[config.mk]
export PLATFORM = asap7
export DESIGN_NAME = seq_gen_flat
export DESIGN_NICKNAME = d
export VERILOG_FILES = /design/src/rtl/seq_gen_pkg.sv /design/src/rtl/seq_gen_if.sv /design/src/rtl/seq_gen_prbs16.sv /design/src/rtl/seq_gen.sv /design/src/flat_wrapper.sv
export SDC_FILE = /design/constraint.sdc
export NUM_CORES = 1
export LEC_CHECK = 0
export ABC_AREA = 1
export BUFFER_PORTS_ARGS = -buffer_cell BUFx2_ASAP7_75t_R
export CAP_MARGIN = 40
export CORE_ASPECT_RATIO = 1.5
export CORE_MARGIN = 1.5
export CORE_UTILIZATION = 58
export CORNER = BC
export CTS_BUF_LIST = BUFx16f_ASAP7_75t_R
export DETAILED_ROUTE_END_ITERATION = 8
export GPL_TIMING_DRIVEN = 0
export PLACE_DENSITY = 0.87
export SYNTH_ARGS = -nofsm -noshare
export SYNTH_HDL_FRONTEND = slang
export SYNTH_SLANG_ARGS = --single-unit
[constraint.sdc]
# times in ps, capacitances in fF
create_clock -name clk -period 300 [get_ports clk]
set_clock_uncertainty 15 [all_clocks]
set_input_delay 45 -clock clk [delete_from_list [all_inputs] [get_ports clk]]
set_output_delay 45 -clock clk [all_outputs]
set_load 2 [all_outputs]
[src/rtl/seq_gen_pkg.sv]
// Shared types and constants for the seq_gen serial pattern transmitter.
package seq_gen_pkg;

   typedef enum logic [1:0] {IDLE, SHIFT, GAP} state_e;

   // Fibonacci feedback mask on a right-shifting register for x^16+x^14+x^13+x^11+1:
   // the new MSB is the XOR of state bits 0, 2, 3 and 5.
   localparam logic [15:0] PRBS16_TAPS  = 16'h002D;
   localparam logic [15:0] DEFAULT_SEED = 16'hACE1;

   function automatic logic [15:0] prbs16_step(input logic [15:0] s);
      return {^(s & PRBS16_TAPS), s[15:1]};
   endfunction

endpackage

[src/rtl/seq_gen_if.sv]
// Word handshake, filler control and serial output of seq_gen.
interface seq_gen_if #(
   parameter int WIDTH = 16,
   parameter int GAP_W = 4
);
   logic [WIDTH-1:0] data_in;
   logic             data_valid;
   logic             data_ready;
   logic [GAP_W-1:0] gap_len;
   logic             filler_en;
   logic             out;
   logic             out_active;
   logic             last_bit;

   modport master (
      output data_in, data_valid, gap_len, filler_en,
      input  data_ready, out, out_active, last_bit
   );

   modport slave (
      input  data_in, data_valid, gap_len, filler_en,
      output data_ready, out, out_active, last_bit
   );
endinterface

[src/rtl/seq_gen_prbs16.sv]
// Free-running PRBS16 generator; advances one step per clk, held at SEED in reset.
module prbs16
   import seq_gen_pkg::*;
#(
   parameter logic [15:0] SEED = DEFAULT_SEED
) (
   input  logic clk,
   input  logic rst,
   output logic bit0
);
   logic [15:0] state;

   always_ff @(posedge clk) begin
      if (rst) state <= SEED;
      else     state <= prbs16_step(state);
   end

   assign bit0 = state[0];
endmodule

[src/rtl/seq_gen.sv]
// Serial pattern transmitter: words shifted out LSB-first, programmable idle gap,
// optional PRBS16 filler on idle cycles.
module seq_gen
   import seq_gen_pkg::*;
#(
   parameter int          WIDTH = 16,
   parameter int          GAP_W = 4,
   parameter logic [15:0] SEED  = DEFAULT_SEED
) (
   input logic      clk,
   input logic      rst,
   seq_gen_if.slave bus
);
   localparam int            CW       = $clog2(WIDTH);
   localparam logic [CW-1:0] LAST     = CW'(WIDTH - 1);
   localparam logic [CW-1:0] PRE_LAST = CW'(WIDTH - 2);

   state_e           state_q, state_d;
   logic [WIDTH-1:0] shreg_q;
   logic [GAP_W-1:0] gap_q, gap_cnt_q;
   logic [CW-1:0]    bit_cnt_q;
   logic             out_q, act_q, last_q;
   logic             lfsr_bit;
   logic             ready, accept, last_cycle;

   prbs16 #(.SEED(SEED)) u_prbs (
      .clk  (clk),
      .rst  (rst),
      .bit0 (lfsr_bit)
   );

   always_comb begin
      state_d    = state_q;
      ready      = 1'b0;
      last_cycle = (state_q == SHIFT) && (bit_cnt_q == LAST);
      case (state_q)
         IDLE:    ready = 1'b1;
         SHIFT:   ready = last_cycle && (gap_q == '0);
         default: ready = 1'b0;
      endcase
      if (rst) ready = 1'b0;
      accept = bus.data_valid && ready;
      case (state_q)
         IDLE: if (accept) state_d = SHIFT;
         SHIFT: begin
            if (last_cycle) begin
               if (accept)             state_d = SHIFT;
               else if (gap_q == '0)   state_d = IDLE;
               else                    state_d = GAP;
            end
         end
         // gap_cnt_q is loaded non-zero on entry, so <=1 ends the gap without wrapping
         GAP: if (gap_cnt_q <= GAP_W'(1)) state_d = IDLE;
         default: state_d = IDLE;
      endcase
   end

   assign bus.data_ready = ready;

   always_ff @(posedge clk) begin
      if (rst) begin
         state_q   <= IDLE;
         bit_cnt_q <= '0;
         out_q     <= 1'b0;
         act_q     <= 1'b0;
         last_q    <= 1'b0;
      end else begin
         state_q <= state_d;
         if (accept) begin
            bit_cnt_q <= '0;
            out_q     <= bus.data_in[0];
            act_q     <= 1'b1;
            last_q    <= 1'b0;
         end else if ((state_q == SHIFT) && !last_cycle) begin
            bit_cnt_q <= bit_cnt_q + 1'b1;
            out_q     <= shreg_q[0];
            act_q     <= 1'b1;
            last_q    <= (bit_cnt_q == PRE_LAST);
         end else begin
            out_q  <= bus.filler_en & lfsr_bit;
            act_q  <= 1'b0;
            last_q <= 1'b0;
         end
      end
   end

   // Payload and gap datapath: only meaningful once loaded by an accept, so no reset
   always_ff @(posedge clk) begin
      if (accept) begin
         shreg_q <= bus.data_in >> 1;
         gap_q   <= bus.gap_len;
      end else if ((state_q == SHIFT) && !last_cycle) begin
         shreg_q <= shreg_q >> 1;
      end
      if (last_cycle && !accept)
         gap_cnt_q <= gap_q;
      else if ((state_q == GAP) && (gap_cnt_q != '0))
         gap_cnt_q <= gap_cnt_q - 1'b1;
   end

   assign bus.out        = out_q;
   assign bus.out_active = act_q;
   assign bus.last_bit   = last_q;
endmodule

[src/flat_wrapper.sv]
// flat-port wrapper written by rule: the top's interface ports become plain ports
module seq_gen_flat import seq_gen_pkg::*;
#(
   parameter int          WIDTH = 16,
   parameter int          GAP_W = 4,
   parameter logic [15:0] SEED  = DEFAULT_SEED
)
  (clk, rst, bus_data_in, bus_data_valid, bus_gap_len, bus_filler_en, bus_data_ready, bus_out, bus_out_active, bus_last_bit);
  seq_gen_if #(.WIDTH(WIDTH), .GAP_W(GAP_W)) bus_i ();
  input logic clk;
  input logic rst;
  input wire logic [$bits(bus_i.data_in)-1:0] bus_data_in;
  input wire logic [$bits(bus_i.data_valid)-1:0] bus_data_valid;
  input wire logic [$bits(bus_i.gap_len)-1:0] bus_gap_len;
  input wire logic [$bits(bus_i.filler_en)-1:0] bus_filler_en;
  output wire logic [$bits(bus_i.data_ready)-1:0] bus_data_ready;
  output wire logic [$bits(bus_i.out)-1:0] bus_out;
  output wire logic [$bits(bus_i.out_active)-1:0] bus_out_active;
  output wire logic [$bits(bus_i.last_bit)-1:0] bus_last_bit;
  assign bus_i.data_in = bus_data_in;
  assign bus_i.data_valid = bus_data_valid;
  assign bus_i.gap_len = bus_gap_len;
  assign bus_i.filler_en = bus_filler_en;
  assign bus_data_ready = bus_i.data_ready;
  assign bus_out = bus_i.out;
  assign bus_out_active = bus_i.out_active;
  assign bus_last_bit = bus_i.last_bit;
  seq_gen #(.WIDTH(WIDTH), .GAP_W(GAP_W), .SEED(SEED)) u_core (.clk(clk), .rst(rst), .bus(bus_i));
endmodule
==> results_dict.tcl, run 1 <==
set metrics [dict create \
    status "completed" \
    cp.depth 7 \
    yosysWarnings 1 \
    cts_root_buf "BUFx16f" \
    via_per_inst 5.676 \
    clk_latency_ps 33 \
    ant_nets 0 \
    wl_m2_um 174 \
    cts.sinks 48 \
    yosysUniqueCellTypes 27 \
    die-area_um2 105.9 \
    h-tree-depth 2 \
    cp_top_family "buffers and inverters" \
    slowest_delay_ps 44 \
    async_flop_share_pct 0 \
    dpl.cell_count 310 \
    grt_max_degree 17 \
    ys_ff_latch 48 \
    grt_pass1_vias 1866 \
    p_leak_nw 20.67 \
    cts_resized 0 \
    crit_type "flop to output port" \
    diodes 0 \
    grt_remaining_overflow 0 \
    wl_per_cell_um 1.465 \
    drt_iter0_drc 36 \
    hold_ws_ps 10.42 \
    hold_path.class "primary input to flop" \
    max-vdd-ir-drop_v 0.01346 \
    io_pins 28 \
    clk_path_buf_depth 2 \
    route.m4.wl_um 27 \
    cp_max_fo 5 \
    placement.io_buffers 27 \
    vias 1805 \
    finalCritPeriodShare_pct 80.97 \
    r2r_cells 7 \
    final-max-slew-violation-count 0 \
    clk_pin_slew_ps 11 \
    row_count 32 \
    drc 0 \
    first_pass_iters 2 \
    hold_buffers 0 \
    die_x_um 8.919 \
    setup_ws_ps 57.08 \
    core_area_um2 50.86 \
    cts_tree "built" \
    max_freq_mhz 4117 \
    fin_cells 318 \
    p_per_area_nw_per_um2 20450 \
    maxCapViolCount 0 \
    wl_m3_um 246 \
    tns_ps 0 \
    drive_gt1_share_pct 26.38 \
    highest_layer "M5" \
    critical_path_buf_inv_count 3 \
    end_kind "output port" \
    nets 277 \
    post_cts.repair.setup_buffers 0 \
    required_ps 240 \
    yosys_most_used_dff "DFFHQNx1" \
    cts_buffers 5 \
    preCtsSetupSlack_ps 67.52 \
    synthesis.area_per_instance_um2 0.1392 \
    period_minus_slack_ps 242.9 \
    cp_slowest_cell "DFFHQNx1" \
    utilization_pct 71.56 \
    worst_pin_slew_ps 81.16 \
    ys_seq_area_share_pct 45.91 \
    initial_core_util_pct 59.95 \
    path_cells "INVx2 -> NOR2x2 -> INVx1 -> NOR2x1 -> NAND2x1 -> AOI21x1 -> BUFx2" \
    routed_wl_um 466 \
    syn_inst 219 \
    cp.arrival_ps 183 \
    dp_hpwl_um 347.3 \
    hold_depth 3 \
    netlist_area_um2 30.49 \
    die_y_um 11.88 \
    rsz0062_at_grt "no" \
    relSlewSlack_pct 74.64 \
    hold_violations 0 \
    finalSetupViolCount 0 \
    track_usage_pct 5.898 \
    synth.net_count 243 \
    gp_congestion 0.4978 \
    start_kind "flop" \
    grt_pass1_wl_um 792 \
    area.growth.synth_to_final_pct 19.37 \
]
worst reg2reg max path: stages (launching register included):
cell and delay (ps):
DFFHQNx1 51, NOR2x2 18, NAND3x1 21, OAI21x1 18, NAND3x2 32, NAND2x2 26
BUFx6f 26, OAI22x1 16
logic make-up after synthesis:
group           Yosys count  share of synthesized area [%]
compound gates           45                          17.22
xor+xnor                  5                          2.630
buf+inv                  25                          4.782
simple gates             96                          29.46
flops                    48                          45.91
path summary, 6_finish.rpt:
kind,endpoint,from,slack [ps]
max,bus_data_ready,u_core.state_q[1]$_SDFFE_PP0P_,57
min,u_core.shreg_q[13]$_DFFE_PP_,bus_data_in[14],10
max reg2reg,u_core.shreg_q[6]$_DFFE_PP_,u_core.bit_cnt_q[0]$_SDFFE_PP0P_,63
min reg2reg,u_core.u_prbs.state[7]$_SDFF_PP1_,u_core.u_prbs.state[8]$_SDFF_PP0_,15
layout make-up:
| class | count | area (µm²) |
|---|---|---|
| multi-input combinational | 146 | 15.03 |
| fill | 259 | 14.46 |
| sequential | 48 | 14.00 |
| timing repair buffer | 27 | 1.968 |
| tap | 64 | 1.866 |
| clock buffer | 5 | 1.604 |
| inverter | 18 | 0.8311 |
| buffer | 7 | 0.6269 |
| clock inverter | 3 | 0.4666 |
flip-flops by register name, indices dropped and copies added, names as in the netlist:
register	cells
u_core.u_prbs.state	16
u_core.shreg_q	15
u_core.bit_cnt_q	4
u_core.gap_cnt_q	4
u_core.gap_q	4
u_core.state_q	2
u_core.bus.last_bit	1
u_core.bus.out	1
u_core.bus.out_active	1
where the power goes:
group	leakage, nW	switching, mW	internal (mW)
combinational	11.5	0.0688	0.0686
sequential	7.37	0.0375	0.309
clock	1.82	0.102	0.158
synth_stat cells (2+ instances only):
| cell type | n | share of area, % |
|---|---|---|
| BUFx2 | 3 | 0.72 |
| XNOR2x2 | 2 | 1.1 |
| AOI21x1 | 8 | 3.1 |
| NOR2x1 | 59 | 17 |
| NOR2x2 | 2 | 0.96 |
| AND2x2 | 9 | 2.6 |
| OA21x2 | 4 | 1.3 |
| OAI21x1 | 8 | 3.1 |
| OAI22x1 | 13 | 6.2 |
| BUFx3 | 3 | 0.86 |
| AO21x1 | 11 | 3.2 |
| AND3x1 | 3 | 0.86 |
| DFFHQNx1 | 48 | 46 |
| XOR2x2 | 3 | 1.6 |
| NAND2x1 | 16 | 4.6 |
| INVx1 | 16 | 2.3 |
placed cells by master, fill, tap and decap left out, types with 5 or more instances in the layout:
cell / synthesis / final
AND2x2: 9 / 9
AO21x1: 11 / 11
AOI21x1: 8 / 8
BUFx16f: 0 / 5
BUFx2: 3 / 30
DFFHQNx1: 48 / 48
INVx1: 16 / 16
NAND2x1: 16 / 16
NOR2x1: 59 / 59
OAI21x1: 8 / 8
OAI22x1: 13 / 13
layer usage:
metal / track usage (%) / vias to the layer above
M4: 2.442 / 19
M5: 2.253 / 0
M7: 0 / -
M2: 11.14 / 969
M3: 12.75 / 47
M6: 0 / 0
M1: - / 770
through the flow:
step	power (mW)	instance area, µm²
global route	0.7622	36.39
CTS	0.7471	36.39
global placement	0.4878	34.32
detailed placement	0.4896	34.32
floorplan	0.4676	30.49
finish	0.7441	36.39
Note: power is estimated with default switching activity, not from simulation.
==> inputs of run 2 (changes only) <==
--- a/config.mk
+++ b/config.mk
@@ -10,12 +10,12 @@
 export CAP_MARGIN = 40
 export CORE_ASPECT_RATIO = 1.5
 export CORE_MARGIN = 1.5
-export CORE_UTILIZATION = 58
+export CORE_UTILIZATION = 52
 export CORNER = BC
 export CTS_BUF_LIST = BUFx16f_ASAP7_75t_R
 export DETAILED_ROUTE_END_ITERATION = 8
 export GPL_TIMING_DRIVEN = 0
-export PLACE_DENSITY = 0.87
+export PLACE_DENSITY = 0.83
 export SYNTH_ARGS = -nofsm -noshare
 export SYNTH_HDL_FRONTEND = slang
 export SYNTH_SLANG_ARGS = --single-unit
==> constraint.sdc (replaced) <==
# times in ps, capacitances in fF
create_clock -name clk -period 195 [get_ports clk]
set_clock_uncertainty 15 [all_clocks]
set_input_delay 29.25 -clock clk [delete_from_list [all_inputs] [get_ports clk]]
set_output_delay 29.25 -clock clk [all_outputs]
set_load 2 [all_outputs]
==> run 2 against run 1 <==
Effect of this change: the run now ends with negative setup slack unresolved; largest power group unchanged; sequential share of layout area fell by 4.7 points; global-route usage grew 0.39 points; via count up 13%; critical path depth rose by 2; critical endpoint is now u_core.shreg_q[4]$_DFFE_PP_; clock-buffer cell count up 1.
==> results_dict.tcl, run 2 (synthesized netlist as in run 1, its figures left out) <==
set metrics [dict create \
    status "finished with violations" \
    violations "negative setup slack" \
    path_cells "INVx2 -> NOR2x2 -> NAND3x1 -> OAI21x1 -> NAND3x2 -> BUFx6f -> NAND2x2 -> BUFx6f -> OAI22x1" \
    die_x_um 9.251 \
    required_ps 200 \
    min_to "u_core.shreg_q[14]$_SDFFCE_PN0P_" \
    relSlewSlack_pct 83.61 \
    cts_buffers 5 \
    drc 0 \
    finalSetupViolCount 29 \
    r2r_slack_ps -15 \
    gp_congestion 0.5371 \
    h-tree-depth 2 \
    power_mw 1.225 \
    io_pins 28 \
    end_kind "flop" \
    fillers 262 \
    hold_path.class "primary input to flop" \
    grt_pass1_wl_um 931 \
    drive_gt1_share_pct 40.47 \
    critical_path_buf_inv_count 3 \
    dpl.cell_count 314 \
    drt_iter0_drc 4 \
    via_per_inst 5.567 \
    cts_tree "built" \
    clk_path_buf_depth 2 \
    hold_violations 0 \
    route.m4.wl_um 32 \
    max-vdd-ir-drop_v 0.009172 \
    holdCritStartpoint "bus_data_in[15]" \
    cts_root_buf "BUFx16f" \
    hold_depth 4 \
    placement.io_buffers 27 \
    routed_wl_um 573 \
    p_leak_nw 26.46 \
    ant_nets 0 \
    track_usage_pct 6.290 \
    row_count 34 \
    wl_m3_um 313 \
    crit_path_frequent_cell "BUFx6f" \
    clk_latency_ps 32 \
    first_pass_iters 2 \
    diodes 0 \
    r2r-end "u_core.shreg_q[4]$_DFFE_PP_" \
    period_minus_slack_ps 210.4 \
    final_common_cell "NOR2x1" \
    final-max-slew-violation-count 0 \
    wl_per_cell_um 1.561 \
    preCtsSetupSlack_ps -37.67 \
    cts.sinks 48 \
    crit_type "flop to flop" \
    cp_max_fo 6 \
    multiInputGateArea_um2 15.38 \
    highest_layer "M5" \
    largest_reg_flops 16 \
    grt_pass1_vias 2080 \
    largest_register "u_core.u_prbs.state" \
    tns_ps -321.7 \
    top_regs "u_core.u_prbs.state x16, u_core.shreg_q x15" \
    r2r_cells 9 \
    grt_max_degree 16 \
    dp_hpwl_um 358.2 \
    cp_top_family "simple AND/OR/NAND/NOR gates" \
    core_area_um2 57.01 \
    cp_slowest_cell "DFFHQNx1" \
    die_y_um 12.38 \
    area.growth.synth_to_final_pct 36.20 \
    start_kind "flop" \
    die-area_um2 114.5 \
    seq_area_um2 14.03 \
    initial_core_util_pct 53.48 \
    finalCritPeriodShare_pct 107.9 \
    final_cell_mix "NOR2x1 (55), BUFx2 (49), DFFHQNx1 (46), BUFx3 (19), INVx1 (15)" \
    cp.arrival_ps 215 \
    nets 322 \
    max_freq_mhz 4753 \
    worstReg2RegStart "u_core.state_q[1]$_SDFFE_PP0P_" \
    grt_remaining_overflow 0 \
    p_per_area_nw_per_um2 29510 \
    wl_m2_um 201 \
    maxCapViolCount 0 \
    worst_pin_slew_ps 52.46 \
    setup_ws_ps -15.39 \
    vias 2043 \
    clk_pin_slew_ps 11 \
    slowest_delay_ps 42 \
    fin_cells 367 \
    rsz0062_at_grt "yes" \
]
run 2: cell types whose count changed in the layout (fill, tap and decap cells not counted), sizes merged:
| cell | before | now |
|---|---|---|
| BUF | 39 | 85 |
| CKINVDC | 1 | 0 |
run 2: final cells by class:
type,instances,share of cell area (%)
inverters,18,2.142
flip-flops and latches,48,33.78
well taps,68,4.775
clock inverters,2,0.3160
clock buffers,6,4.635
multi-input cells,146,37.04
plain buffers,7,2.774
repair buffers,72,14.54
run 2: worst max-delay path by stage:
| stage | cells past startpoint | from | slack (ps) | endpoint |
|---|---|---|---|---|
| 2_1_floorplan | 8 | u_core.state_q[1]$_SDFFE_PP0P_ | -20 | u_core.shreg_q[10]$_DFFE_PP_ |
| 3_3_place_gp | 8 | u_core.state_q[1]$_SDFFE_PP0P_ | -36 | u_core.shreg_q[8]$_DFFE_PP_ |
| 3_5_place_dp | 8 | u_core.state_q[1]$_SDFFE_PP0P_ | -38 | u_core.shreg_q[8]$_DFFE_PP_ |
| 4_1_cts | 9 | u_core.state_q[1]$_SDFFE_PP0P_ | -15 | u_core.shreg_q[4]$_DFFE_PP_ |
| 5_1_grt | 9 | u_core.state_q[1]$_SDFFE_PP0P_ | -20 | u_core.shreg_q[1]$_DFFE_PP_ |
| 6_report | 9 | u_core.state_q[1]$_SDFFE_PP0P_ | -15 | u_core.shreg_q[4]$_DFFE_PP_ |
run 2: power breakdown:
part | switching (mW) | leakage, nW | internal [mW]
Clock | 0.148 | 2.04 | 0.284
Combinational | 0.120 | 17.0 | 0.139
Sequential | 0.0586 | 7.45 | 0.476
run 2: layer usage:
layer	up-vias	track usage, %
M1	860	-
M2	1089	11.76
M3	77	14.15
M4	17	1.998
M5	0	2.527
M6	0	0
M7	-	0
run 2: metrics by stage:
stage | utilization, % | area, µm² | hold WS [ps]
6_report | 72.84 | 41.52 | 5.613
5_1_grt | 72.84 | 41.52 | 6.235
4_1_cts | 71.66 | 40.85 | 6.027
3_5_place_dp | 60.84 | 34.69 | 15.76
3_3_place_gp | 60.84 | 34.69 | 15.76
2_1_floorplan | - | 30.73 | 15.38
run 2: worst register-to-register path: cells and delay by family, from the launching register on:
family	cells	stage delay (ps)
compound gates	2	30
buf+inv	3	50
flops	1	42
simple gates	4	62
run 2: what timing repair did:
item	in CTS	in global routing
resized for setup	21	2
setup endpoints to repair	30	29
setup buffers	16	6
pin swaps	13	8
hold endpoints to repair	20	0
hold buffers	20	0
cloned	2	1
